## config.mk

```make
export PLATFORM = asap7
export DESIGN_NAME = cpu_registers
export DESIGN_NICKNAME = d
export VERILOG_FILES = /design/src/rtl/cpu_registers.sv
export SDC_FILE = /design/constraint.sdc
export NUM_CORES = 1
export LEC_CHECK = 0
export BUFFER_PORTS_ARGS = -buffer_cell BUFx2_ASAP7_75t_R
export CAP_MARGIN = 10
export CORE_UTILIZATION = 47
export CORNER = TC
export DETAILED_ROUTE_END_ITERATION = 8
export PLACE_DENSITY_LB_ADDON = 0.05
export REMOVE_ABC_BUFFERS = 1
export SKIP_CTS_REPAIR_TIMING = 1
export SYNTH_ARGS = -nofsm -noshare
export SYNTH_HDL_FRONTEND = slang
export SYNTH_SLANG_ARGS = --single-unit
```

## constraint.sdc

```tcl
# times in ps, capacitances in fF
create_clock -name clk -period 270 [get_ports clk]
set_clock_uncertainty 20 [all_clocks]
set_input_delay 40.5 -clock clk [delete_from_list [all_inputs] [get_ports clk]]
set_output_delay 40.5 -clock clk [all_outputs]
set_load 2 [all_outputs]
```

## src/rtl/cpu_registers.sv

```systemverilog
// cpu_registers
// -------------
// Architectural register file of the 6502 core: A, X, Y, SP, PC and P.
// Values are latched on the rising clock edge under per-register enables and
// driven continuously to the rest of the core.
//
// Optional feature macro: CPU_REGS_STACK_OPS_EN
//   defined     -> sp_inc / sp_dec step the stack pointer (pull / push)
//   not defined -> sp_inc / sp_dec are ignored; SP changes only by sp_write
//                  or reset
//
// Ports:
//   clk                    single clock, rising edge
//   rst                    synchronous active-high reset
//   a_write/x_write/y_write  load data_in into A / X / Y
//   sp_write               load data_in into SP
//   p_write                load data_in into P (raw, all 8 bits)
//   pc_write               load addr_in into PC
//   pc_inc                 PC <= PC + 1 (lower priority than pc_write)
//   sp_inc / sp_dec        SP step up / down (lower priority than sp_write)
//   nz_update              P[7] <= data_in[7], P[1] <= (data_in == 0)
//   data_in [7:0]          write data for the 8-bit registers
//   addr_in [15:0]         write data for PC
//   reg_a/x/y/sp/p [7:0]   current register values
//   reg_pc [15:0]          current PC
//   stack_addr [15:0]      {8'h01, reg_sp}, combinational
module cpu_registers #(
  parameter logic [15:0] RESET_PC = 16'h0200,
  parameter logic [7:0]  RESET_SP = 8'hFF,
  parameter logic [7:0]  RESET_P  = 8'h20
) (
  input  logic        clk,
  input  logic        rst,
  input  logic        a_write,
  input  logic        x_write,
  input  logic        y_write,
  input  logic        sp_write,
  input  logic        p_write,
  input  logic        pc_write,
  input  logic        pc_inc,
  input  logic        sp_inc,
  input  logic        sp_dec,
  input  logic        nz_update,
  input  logic [7:0]  data_in,
  input  logic [15:0] addr_in,
  output logic [7:0]  reg_a,
  output logic [7:0]  reg_x,
  output logic [7:0]  reg_y,
  output logic [7:0]  reg_sp,
  output logic [7:0]  reg_p,
  output logic [15:0] reg_pc,
  output logic [15:0] stack_addr
);

  // Effective stack step requests. Asserting both inc and dec cancels out,
  // so each is qualified by the absence of the other.
  logic sp_step_up;
  logic sp_step_down;

`ifdef CPU_REGS_STACK_OPS_EN
  assign sp_step_up   = sp_inc & ~sp_dec;
  assign sp_step_down = sp_dec & ~sp_inc;
`else
  // Stack stepping disabled: the ports stay but are deliberately ignored.
  logic unused_stack_ops;
  assign unused_stack_ops = sp_inc ^ sp_dec;
  assign sp_step_up       = 1'b0;
  assign sp_step_down     = 1'b0;
`endif

  // Data registers: plain load enables, all sharing data_in.
  always_ff @(posedge clk) begin
    if (rst) begin
      reg_a <= 8'h00;
      reg_x <= 8'h00;
      reg_y <= 8'h00;
    end else begin
      if (a_write) reg_a <= data_in;
      if (x_write) reg_x <= data_in;
      if (y_write) reg_y <= data_in;
    end
  end

  // Program counter: an explicit load beats an increment; the increment
  // wraps naturally at 16 bits.
  always_ff @(posedge clk) begin
    if (rst) begin
      reg_pc <= RESET_PC;
    end else if (pc_write) begin
      reg_pc <= addr_in;
    end else if (pc_inc) begin
      reg_pc <= reg_pc + 16'd1;
    end
  end

  // Stack pointer: load beats stepping; stepping wraps within page 1.
  always_ff @(posedge clk) begin
    if (rst) begin
      reg_sp <= RESET_SP;
    end else if (sp_write) begin
      reg_sp <= data_in;
    end else if (sp_step_up) begin
      reg_sp <= reg_sp + 8'd1;
    end else if (sp_step_down) begin
      reg_sp <= reg_sp - 8'd1;
    end
  end

  // Status register is stored raw (bit 5 is not forced). An N/Z update only
  // touches bits 7 and 1 and loses to a full load.
  always_ff @(posedge clk) begin
    if (rst) begin
      reg_p <= RESET_P;
    end else if (p_write) begin
      reg_p <= data_in;
    end else if (nz_update) begin
      reg_p[7] <= data_in[7];
      reg_p[1] <= (data_in == 8'h00);
    end
  end

  // The 6502 stack lives in page 1.
  assign stack_addr = {8'h01, reg_sp};

endmodule

```

==> flow_summary.ini, run 1 <==
[logic_synthesis]
synth_compound_area_share_pct = 19.8
synth_xor_area_share_pct = 3.18
synth_area_leaders = DFFHQNx1 (40%), NAND2x1 (11%), OA211x2 (10%)
yosys-top-cells-count = INVx1 (71), DFFHQNx1 (56), NAND2x1 (49), OA211x2 (35), BUFx2 (34)
syn_area_per_cell_um2 = 0.119
async_reset_ff_share_pct = 0
ys_ff_latch = 56
yosysSeqAreaShare_pct = 40.5
ys_warn_count = 1
synth_top_area_share_pct = 40.5
ys.flop_type = DFFHQNx1
synthDistinctLibCells = 27
synth_cells = 340
synth_comb_area_leader = simple AND/OR/NAND/NOR gates
synth_top_cell_by_area = DFFHQNx1
synth-simple-area-share_pct = 22.5
synth.most_common_cell = INVx1
synth_area_um2 = 40.4
synth_fa_ha_area_share_pct = 0

[hold_path]
hp-class = in -> reg
hold_start = addr_in[6]
holdPathEnd = reg_pc[6]
worstHoldPathCells = 4

[timing]
tns_ps = 0
setup_viol = 0
finalMaxSlewViolations = 0
min_period_ps = 260
fin_crit_sh_pct = 96.4
relSlewSlack_pct = 69.4
rsz0062_at_grt = false
final_hold_viol_count = 0
max_freq_mhz = 3840
worst_pin_slew_ps = 97.9

[route]
route.detailed.drc = 0
drt_iter0_drc = 53
drt-total-wl_um = 851
route.m3.wl_um = 370
vias = 3137
dr.pass1.iters = 4
dr_wl_m4_um = 90
viasPerCell = 6.02
postRouteAntennaNets = 0
routedWlPerCell_um = 1.63
drt-m2-wl_um = 341
top_layer = M5

[outcome]
status = finished clean

[die]
io_pins = 108
initial_utilization_pct = 47.6
die_area_um2 = 127
dieWidth_um = 11.3
coreArea_um2 = 84.8
fp-row-count = 34
die_h_um = 11.3

[cts]
clockRootBuffer = BUFx2
cts_num_sinks = 56
max-clock-path-buffers = 2
cts_tree = done
htree_levels = 2
cts_made_buffers = 5
clock_latency_ps = 60
clk_pin_slew_worst_paths_ps = 51

[placement]
post-place-cells = 490
dpl_cell_area_um2 = 48.4
place.gp.congestion = 0.525
dp_hpwl_um = 630
io_buffers = 97

[worst_setup_path]
critPathLaunchType = flop
worstReg2RegStart = reg_pc[3]
path_class = reg -> reg
ff2ff_setup_slack_ps = 10
cp.required_ps = 300
path_max_fanout = 8
crit_arrival_ps = 291
r2r_end = reg_pc[13]
worstRegToRegCells = 4
critPathCaptureType = flop

[finish]
finalNonFillerCells = 521
n_antenna_cell = 0
drive_above_1_share_pct = 44.6
nets = 488
final_area_um2 = 50.9
syn2layout_area_growth_pct = 26.2

[global_routing]
grt_pass1_wl_mm = 1.30
grtUsageTotal_pct = 8.08
grt_pass1_vias = 2931
grt-ovfl-total = 0
grt_start_max_net_pins = 26

[run]
maxCapViolCount = 0

[power_and_ir_drop]
p_leak_nw = 42.2
ir_drop_mv = 2.74
p_per_area_nw_per_um2 = 9670
-- area by class of cell --
class / count / area, um2
inverters: 71 / 3.11
well taps: 68 / 1.98
clock buffers: 5 / 0.365
fillers: 520 / 33.9
multi-input cells: 177 / 18.4
flip-flops and latches: 56 / 16.3
tie cells: 8 / 0.350
repair buffers: 133 / 9.96
clock inverters: 3 / 0.467
-- placed cells by master, fill, tap and decap left out --
cell type,instances
NAND2x1,49
CKINVDCx5p33,1
AND3x1,7
OR2x2,6
OR4x2,1
XNOR2x2,8
BUFx6f,1
AO211x2,1
BUFx2,124
TIEHIx1,1
OR4x1,8
NAND3x1,1
AND5x1,1
AO22x1,8
INVx3,2
AO21x1,13
DFFHQNx1,56
OA211x2,35
OA21x2,3
TIELOx1,7
AO221x1,1
AND2x2,6
OR3x1,7
BUFx3,13
OA31x2,1
NOR2x1,11
AO32x1,2
OR5x1,3
INVx1,71
AOI21x1,2
OAI21x1,3
-- worst max-delay path, cell delays in order, from the launching register on --
cell and delay (ps):
DFFHQNx1 67, OR4x2 62, OR3x1 45, XNOR2x2 34, AO22x1 21
-- logic make-up (layout without fill, tap and decap cells) --
| family | after synthesis | count (layout) |
|---|---|---|
| other cells | 2 | 8 |
| simple gates | 100 | 100 |
| buf+inv | 105 | 212 |
| compound gates | 69 | 69 |
| xor+xnor | 8 | 8 |
| flops | 56 | 56 |
-- report_power, final --
part,total (mW),internal [mW],switching [mW]
combinational,0.117,0.0568,0.0603
sequential,0.267,0.259,0.00777
clock,0.109,0.0255,0.0832
total,0.492,0.341,0.151
-- sequential cells by signal, indices dropped and copies added, names as in the netlist --
name,count
reg_p,8
reg_pc,16
reg_x,8
reg_sp,8
reg_a,8
reg_y,8
-- per-stage QoR --
stage	hold slack [ps]	utilization (%)	total power [mW]	worst slack (ps)
finish	1.34	60.1	0.492	9.75
global route	0.803	60.1	0.508	4.04
CTS	-26.8	58.1	0.490	8.22
detailed placement	47.3	57.1	0.389	12.1
global placement	47.0	57.1	0.389	14.0
floorplan	15.2	-	0.341	6.79
-- layer usage --
metal	track usage (%)	up-vias
M7	0	-
M6	0	0
M5	3.05	0
M4	3.78	61
M3	14.6	171
M2	18.4	1612
M1	-	1293
-- worst max-delay path by stage --
stage,slack [ps],start,to,cells after the start
global placement,14,reg_pc[3],reg_pc[6],4
detailed placement,12,reg_pc[3],reg_pc[7],4
CTS,8,reg_pc[8],reg_pc[8],3
finish,10,reg_pc[3],reg_pc[13],4
global route,4,reg_pc[3],reg_pc[13],4
floorplan,7,reg_pc[2],reg_pc[7],4
Power figures use the tool's default switching activity.
==> run 2, diff against run 1 <==
--- a/config.mk
+++ b/config.mk
@@ -12,6 +12,7 @@
 export DETAILED_ROUTE_END_ITERATION = 8
 export PLACE_DENSITY_LB_ADDON = 0.05
 export REMOVE_ABC_BUFFERS = 1
+export SETUP_SLACK_MARGIN = 10.0
 export SKIP_CTS_REPAIR_TIMING = 1
 export SYNTH_ARGS = -nofsm -noshare
 export SYNTH_HDL_FRONTEND = slang
==> flow_summary.ini, run 2 (synthesized netlist as in run 1, its figures left out) <==
[finish]
regMostFlops = reg_pc
mostFrequentLayoutCells = BUFx2 (123), INVx1 (71), DFFHQNx1 (56)
drive_above_1_share_pct = 44.6
multi_input_comb_area_um2 = 18.4
fill_cells = 519
nets = 488
layout_commonest_cell = BUFx2
syn2layout_area_growth_pct = 26.2
seqCellArea_um2 = 16.3
largest_reg_flops = 16
n_antenna_cell = 0

[power_and_ir_drop]
p_per_area_nw_per_um2 = 9690
clock_power_share_pct = 22.3
p_sw_mw = 0.152
p_int_mw = 0.341
seqPwrFrac_pct = 54.0
swShare_pct = 30.9
p_leak_nw = 42.3
ir_drop_mv = 2.76
power_mw = 0.493
combPwrFrac_pct = 23.7

[timing]
setup_viol = 0
fin_crit_sh_pct = 95.6
final_hold_viol_count = 0
worst_pin_slew_ps = 96.9
finalMaxSlewViolations = 0
setup_ws_ps = 11.9
max_freq_mhz = 3870
tns_ps = 0
min_period_ps = 258
rsz0062_at_grt = true
relSlewSlack_pct = 69.7

[placement]
place.gp.congestion = 0.525
io_buffers = 97
dp_hpwl_um = 630
post-place-ws_ps = 12.1

[route]
postRouteAntennaNets = 0
drt_iter0_drc = 87
drt-total-wl_um = 853
dr.pass1.iters = 3
routedWlPerCell_um = 1.64
route.detailed.drc = 0
viasPerCell = 6.03
vias = 3144

[die]
coreArea_um2 = 84.8
initial_utilization_pct = 47.6
die_h_um = 11.3
dieWidth_um = 11.3
fp-row-count = 34
die_area_um2 = 127
io_pins = 108

[global_routing]
grt_pass1_vias = 2931
grt_pass1_wl_mm = 1.30
grt-ovfl-total = 0
grt_start_max_net_pins = 26
grtUsageTotal_pct = 8.08

[cts]
htree_levels = 2
max-clock-path-buffers = 2
clock_latency_ps = 60
cts_made_buffers = 5
cts_num_sinks = 56
clk_pin_slew_worst_paths_ps = 51
cts_tree = done
clockRootBuffer = BUFx2

[worst_setup_path]
critPathLaunchType = flop
cp.required_ps = 300
worstRegToRegCells = 4
path_max_fanout = 8
critPathCaptureType = flop
crit_arrival_ps = 289
cpPeakStageDelay_ps = 66
path_cells = OR4x2 -> OR3x1 -> XNOR2x2 -> AO22x1
slowest_stage = DFFHQNx1
path_class = reg -> reg

[hold_path]
hp-class = in -> reg
worstHoldPathCells = 4

[outcome]
status = finished clean

[run]
maxCapViolCount = 0
-- run 2: path summary, 6_finish.rpt --
path              slack (ps)    endpoint  startpoint
setup reg to reg          12  reg_pc[13]   reg_pc[1]
setup / recovery          12  reg_pc[13]   reg_pc[1]
hold / removal           0.9   reg_pc[6]  addr_in[6]
hold reg to reg           46    reg_p[5]    reg_p[5]
-- run 2: final cells by class --
class / count / area share, %
Clock inverter: 3 / 0.916
Timing Repair Buffer: 133 / 19.6
Inverter: 71 / 6.10
Multi-Input combinational cell: 177 / 36.0
Tap cell: 68 / 3.89
Tie cell: 8 / 0.687
Sequential cell: 56 / 32.1
Clock buffer: 5 / 0.716
-- run 2: worst max-delay path: cells and delay by family, from the launching register on --
family | cells | cell delay (ps)
compound gates | 1 | 21
xor+xnor | 1 | 33
flops | 1 | 66
simple gates | 2 | 106
-- run 2: power by group through the flow --
stage / combinational (mW) / sequential (mW) / clock, mW
after CTS: 0.112 / 0.267 / 0.111
after floorplan: 0.0632 / 0.278 / 0
after global placement: 0.111 / 0.278 / 0
after global routing: 0.123 / 0.268 / 0.116
after detailed placement: 0.112 / 0.278 / 0
final: 0.117 / 0.267 / 0.110
-- run 2: layer usage --
metal  wire [um]  track usage, %  up-vias
M7             0               0        -
M2           348            18.4     1614
M5            48            3.05        0
M3           369            14.6      175
M1             -               -     1293
M6             0               0        0
M4            86            3.78       62
-- run 2: stage by stage --
stage	area [um2]	hold slack (ps)	std cells	util, %
3_3_place_gp	48.4	47.0	490	57.1
3_5_place_dp	48.4	47.3	490	57.1
2_1_floorplan	38.1	15.2	312	-
5_1_grt	50.9	0.803	521	60.1
6_report	50.9	0.893	521	60.1
4_1_cts	49.2	-26.8	498	58.1
==> run 3, diff against run 2 <==
--- a/config.mk
+++ b/config.mk
@@ -5,6 +5,7 @@
 export SDC_FILE = /design/constraint.sdc
 export NUM_CORES = 1
 export LEC_CHECK = 0
+export ABC_AREA = 1
 export BUFFER_PORTS_ARGS = -buffer_cell BUFx2_ASAP7_75t_R
 export CAP_MARGIN = 10
 export CORE_UTILIZATION = 47
==> flow_summary.ini, run 3 <==
[global_routing]
grtUsageTotal_pct = 7.95
grt_start_max_net_pins = 26
grt-ovfl-total = 0
grt_pass1_wl_mm = 1.38
grt_pass1_vias = 3049

[power_and_ir_drop]
combPwrFrac_pct = 24.4
seqPwrFrac_pct = 49.3
power_mw = 0.544
p_leak_nw = 45.3
p_int_mw = 0.385
p_sw_mw = 0.160
ir_drop_mv = 3.56
p_per_area_nw_per_um2 = 9880
swShare_pct = 29.3
clock_power_share_pct = 26.3

[worst_setup_path]
endpoint = reg_pc[6]
path_cells = BUFx3 -> INVx1 -> BUFx2
slowest_stage = DFFHQNx1
critPathCaptureType = primary output
ff2ff_setup_slack_ps = 20
crit_arrival_ps = 196
worstReg2RegStart = reg_pc[1]
startpoint = reg_pc[6]
r2r_end = reg_pc[12]
worstRegToRegCells = 7
cpPeakStageDelay_ps = 63
cp.required_ps = 210
path_class = reg -> out
path_max_fanout = 3
critPathLaunchType = flop

[timing]
rsz0062_at_grt = true
fin_crit_sh_pct = 95.1
setup_ws_ps = 13.4
final_hold_viol_count = 0
relSlewSlack_pct = 77.1
hold_slack_ps = 2.02
min_period_ps = 257
max_freq_mhz = 3900
setup_viol = 0
worst_pin_slew_ps = 73.2
finalMaxSlewViolations = 0
tns_ps = 0

[hold_path]
worstHoldPathCells = 3
hold_start = rst
hp-class = in -> reg

[finish]
n_antenna_cell = 0
drive_above_1_share_pct = 48.2
regMostFlops = reg_pc
layout_commonest_cell = BUFx2
mostFrequentLayoutCells = BUFx2 (149), INVx1 (68), DFFHQNx1 (55)
syn2layout_area_growth_pct = 30.0
largest_reg_flops = 16
nets = 529
final_area_um2 = 55.1

[route]
route.detailed.drc = 0
vias = 3325
dr.pass1.iters = 3
routedWlPerCell_um = 1.59
drt-total-wl_um = 892
viasPerCell = 5.92
drt_iter0_drc = 96
postRouteAntennaNets = 0

[cts]
cts_num_sinks = 56
cts_made_buffers = 5
htree_levels = 2
clk_pin_slew_worst_paths_ps = 52
clock_latency_ps = 60
max-clock-path-buffers = 2
clockRootBuffer = BUFx2
cts_tree = done

[die]
io_pins = 108
die_area_um2 = 132
coreArea_um2 = 86.8
fp-row-count = 34
die_h_um = 11.5
initial_utilization_pct = 48.8
dieWidth_um = 11.5

[placement]
dp_hpwl_um = 675
post-place-ws_ps = 20.5
place.gp.congestion = 0.518
dpl_cell_area_um2 = 50.0
io_buffers = 97

[logic_synthesis]
ys.flop_type = DFFHQNx1
yosys-top-cells-count = INVx1 (70), DFFHQNx1 (56), NAND2x1 (44), BUFx2 (30), OA211x2 (26)
async_reset_ff_share_pct = 0
ys_warn_count = 1
synth_top_area_share_pct = 38.5
syn_area_per_cell_um2 = 0.120
synth_area_um2 = 42.4
synth_cells = 353
synthDistinctLibCells = 29
synth.most_common_cell = INVx1
synth_top_cell_by_area = DFFHQNx1
ys_ff_latch = 56
synth_area_leaders = DFFHQNx1 (39%), NAND2x1 (9.1%), INVx1 (7.2%)
yosysSeqAreaShare_pct = 38.5

[outcome]
status = finished clean

[run]
maxCapViolCount = 0
[run 3: changes by cell type after synthesis, moves of 6 or more]
cell     delta
OA21x2     +20
AOI21x1    +14
AOI22x1    +11
NOR2x1     +10
OA211x2     -9
XNOR2x2     -8
AO22x1      -7
OAI21x1     +7
AND3x1      -6
NOR2x2      +6
OR2x2       -6
OR4x1       -6
[run 3: per-layer routing]
layer | vias to the layer above | wire length (um) | track usage [%]
M1 | 1374 | - | -
M7 | - | 0 | 0
M2 | 1714 | 329 | 16.1
M6 | 0 | 0 | 0
M3 | 169 | 445 | 16.3
M5 | 0 | 55 | 3.48
M4 | 68 | 62 | 2.98
[run 3: layout make-up]
| cell class | count | area (um2) |
|---|---|---|
| Timing Repair Buffer | 160 | 11.9 |
| Multi-Input combinational cell | 190 | 20.3 |
| Fill cell | 516 | 31.7 |
| Inverter | 72 | 3.21 |
| Sequential cell | 56 | 16.3 |
| Tie cell | 8 | 0.350 |
| Tap cell | 68 | 1.98 |
| Clock inverter | 1 | 0.102 |
| Clock buffer | 7 | 0.875 |
[run 3: worst min path at each step]
stage,slack [ps],to
after global routing,1,reg_pc[13]
after global placement,32,reg_p[5]
after CTS,-31,reg_p[5]
after detailed placement,32,reg_sp[2]
final,2,reg_pc[2]
after floorplan,15,reg_p[1]
[run 3: worst max-delay path, delay by kind of cell, from the launching register on]
| family | cells | cell delay [ps] |
|---|---|---|
| buf+inv | 3 | 74 |
| flops | 1 | 63 |
[run 3: stage by stage]
stage                     utilization, %  instances
after floorplan                        -        326
after global placement              57.7        500
after detailed placement            57.7        500
after CTS                           58.8        508
after global routing                63.5        562
final                               63.5        562
[run 3: cells by family after synthesis]
| kind of cell | Yosys count | synth area share, % |
|---|---|---|
| AO/OA/AOI/OAI | 97 | 26.3 |
| XOR/XNOR | 2 | 0.791 |
| buffers and inverters | 105 | 13.3 |
| flip-flops | 56 | 38.5 |
| other | 2 | 0.206 |
| AND/OR/NAND/NOR | 91 | 20.9 |
[run 3: power by group through the flow]
| stage | clock network, mW | logic, mW | registers [mW] |
|---|---|---|---|
| after floorplan | 0 | 0.0698 | 0.279 |
| after global placement | 0 | 0.118 | 0.280 |
| after detailed placement | 0 | 0.118 | 0.280 |
| after CTS | 0.145 | 0.119 | 0.269 |
| after global routing | 0.152 | 0.140 | 0.270 |
| final | 0.143 | 0.133 | 0.269 |
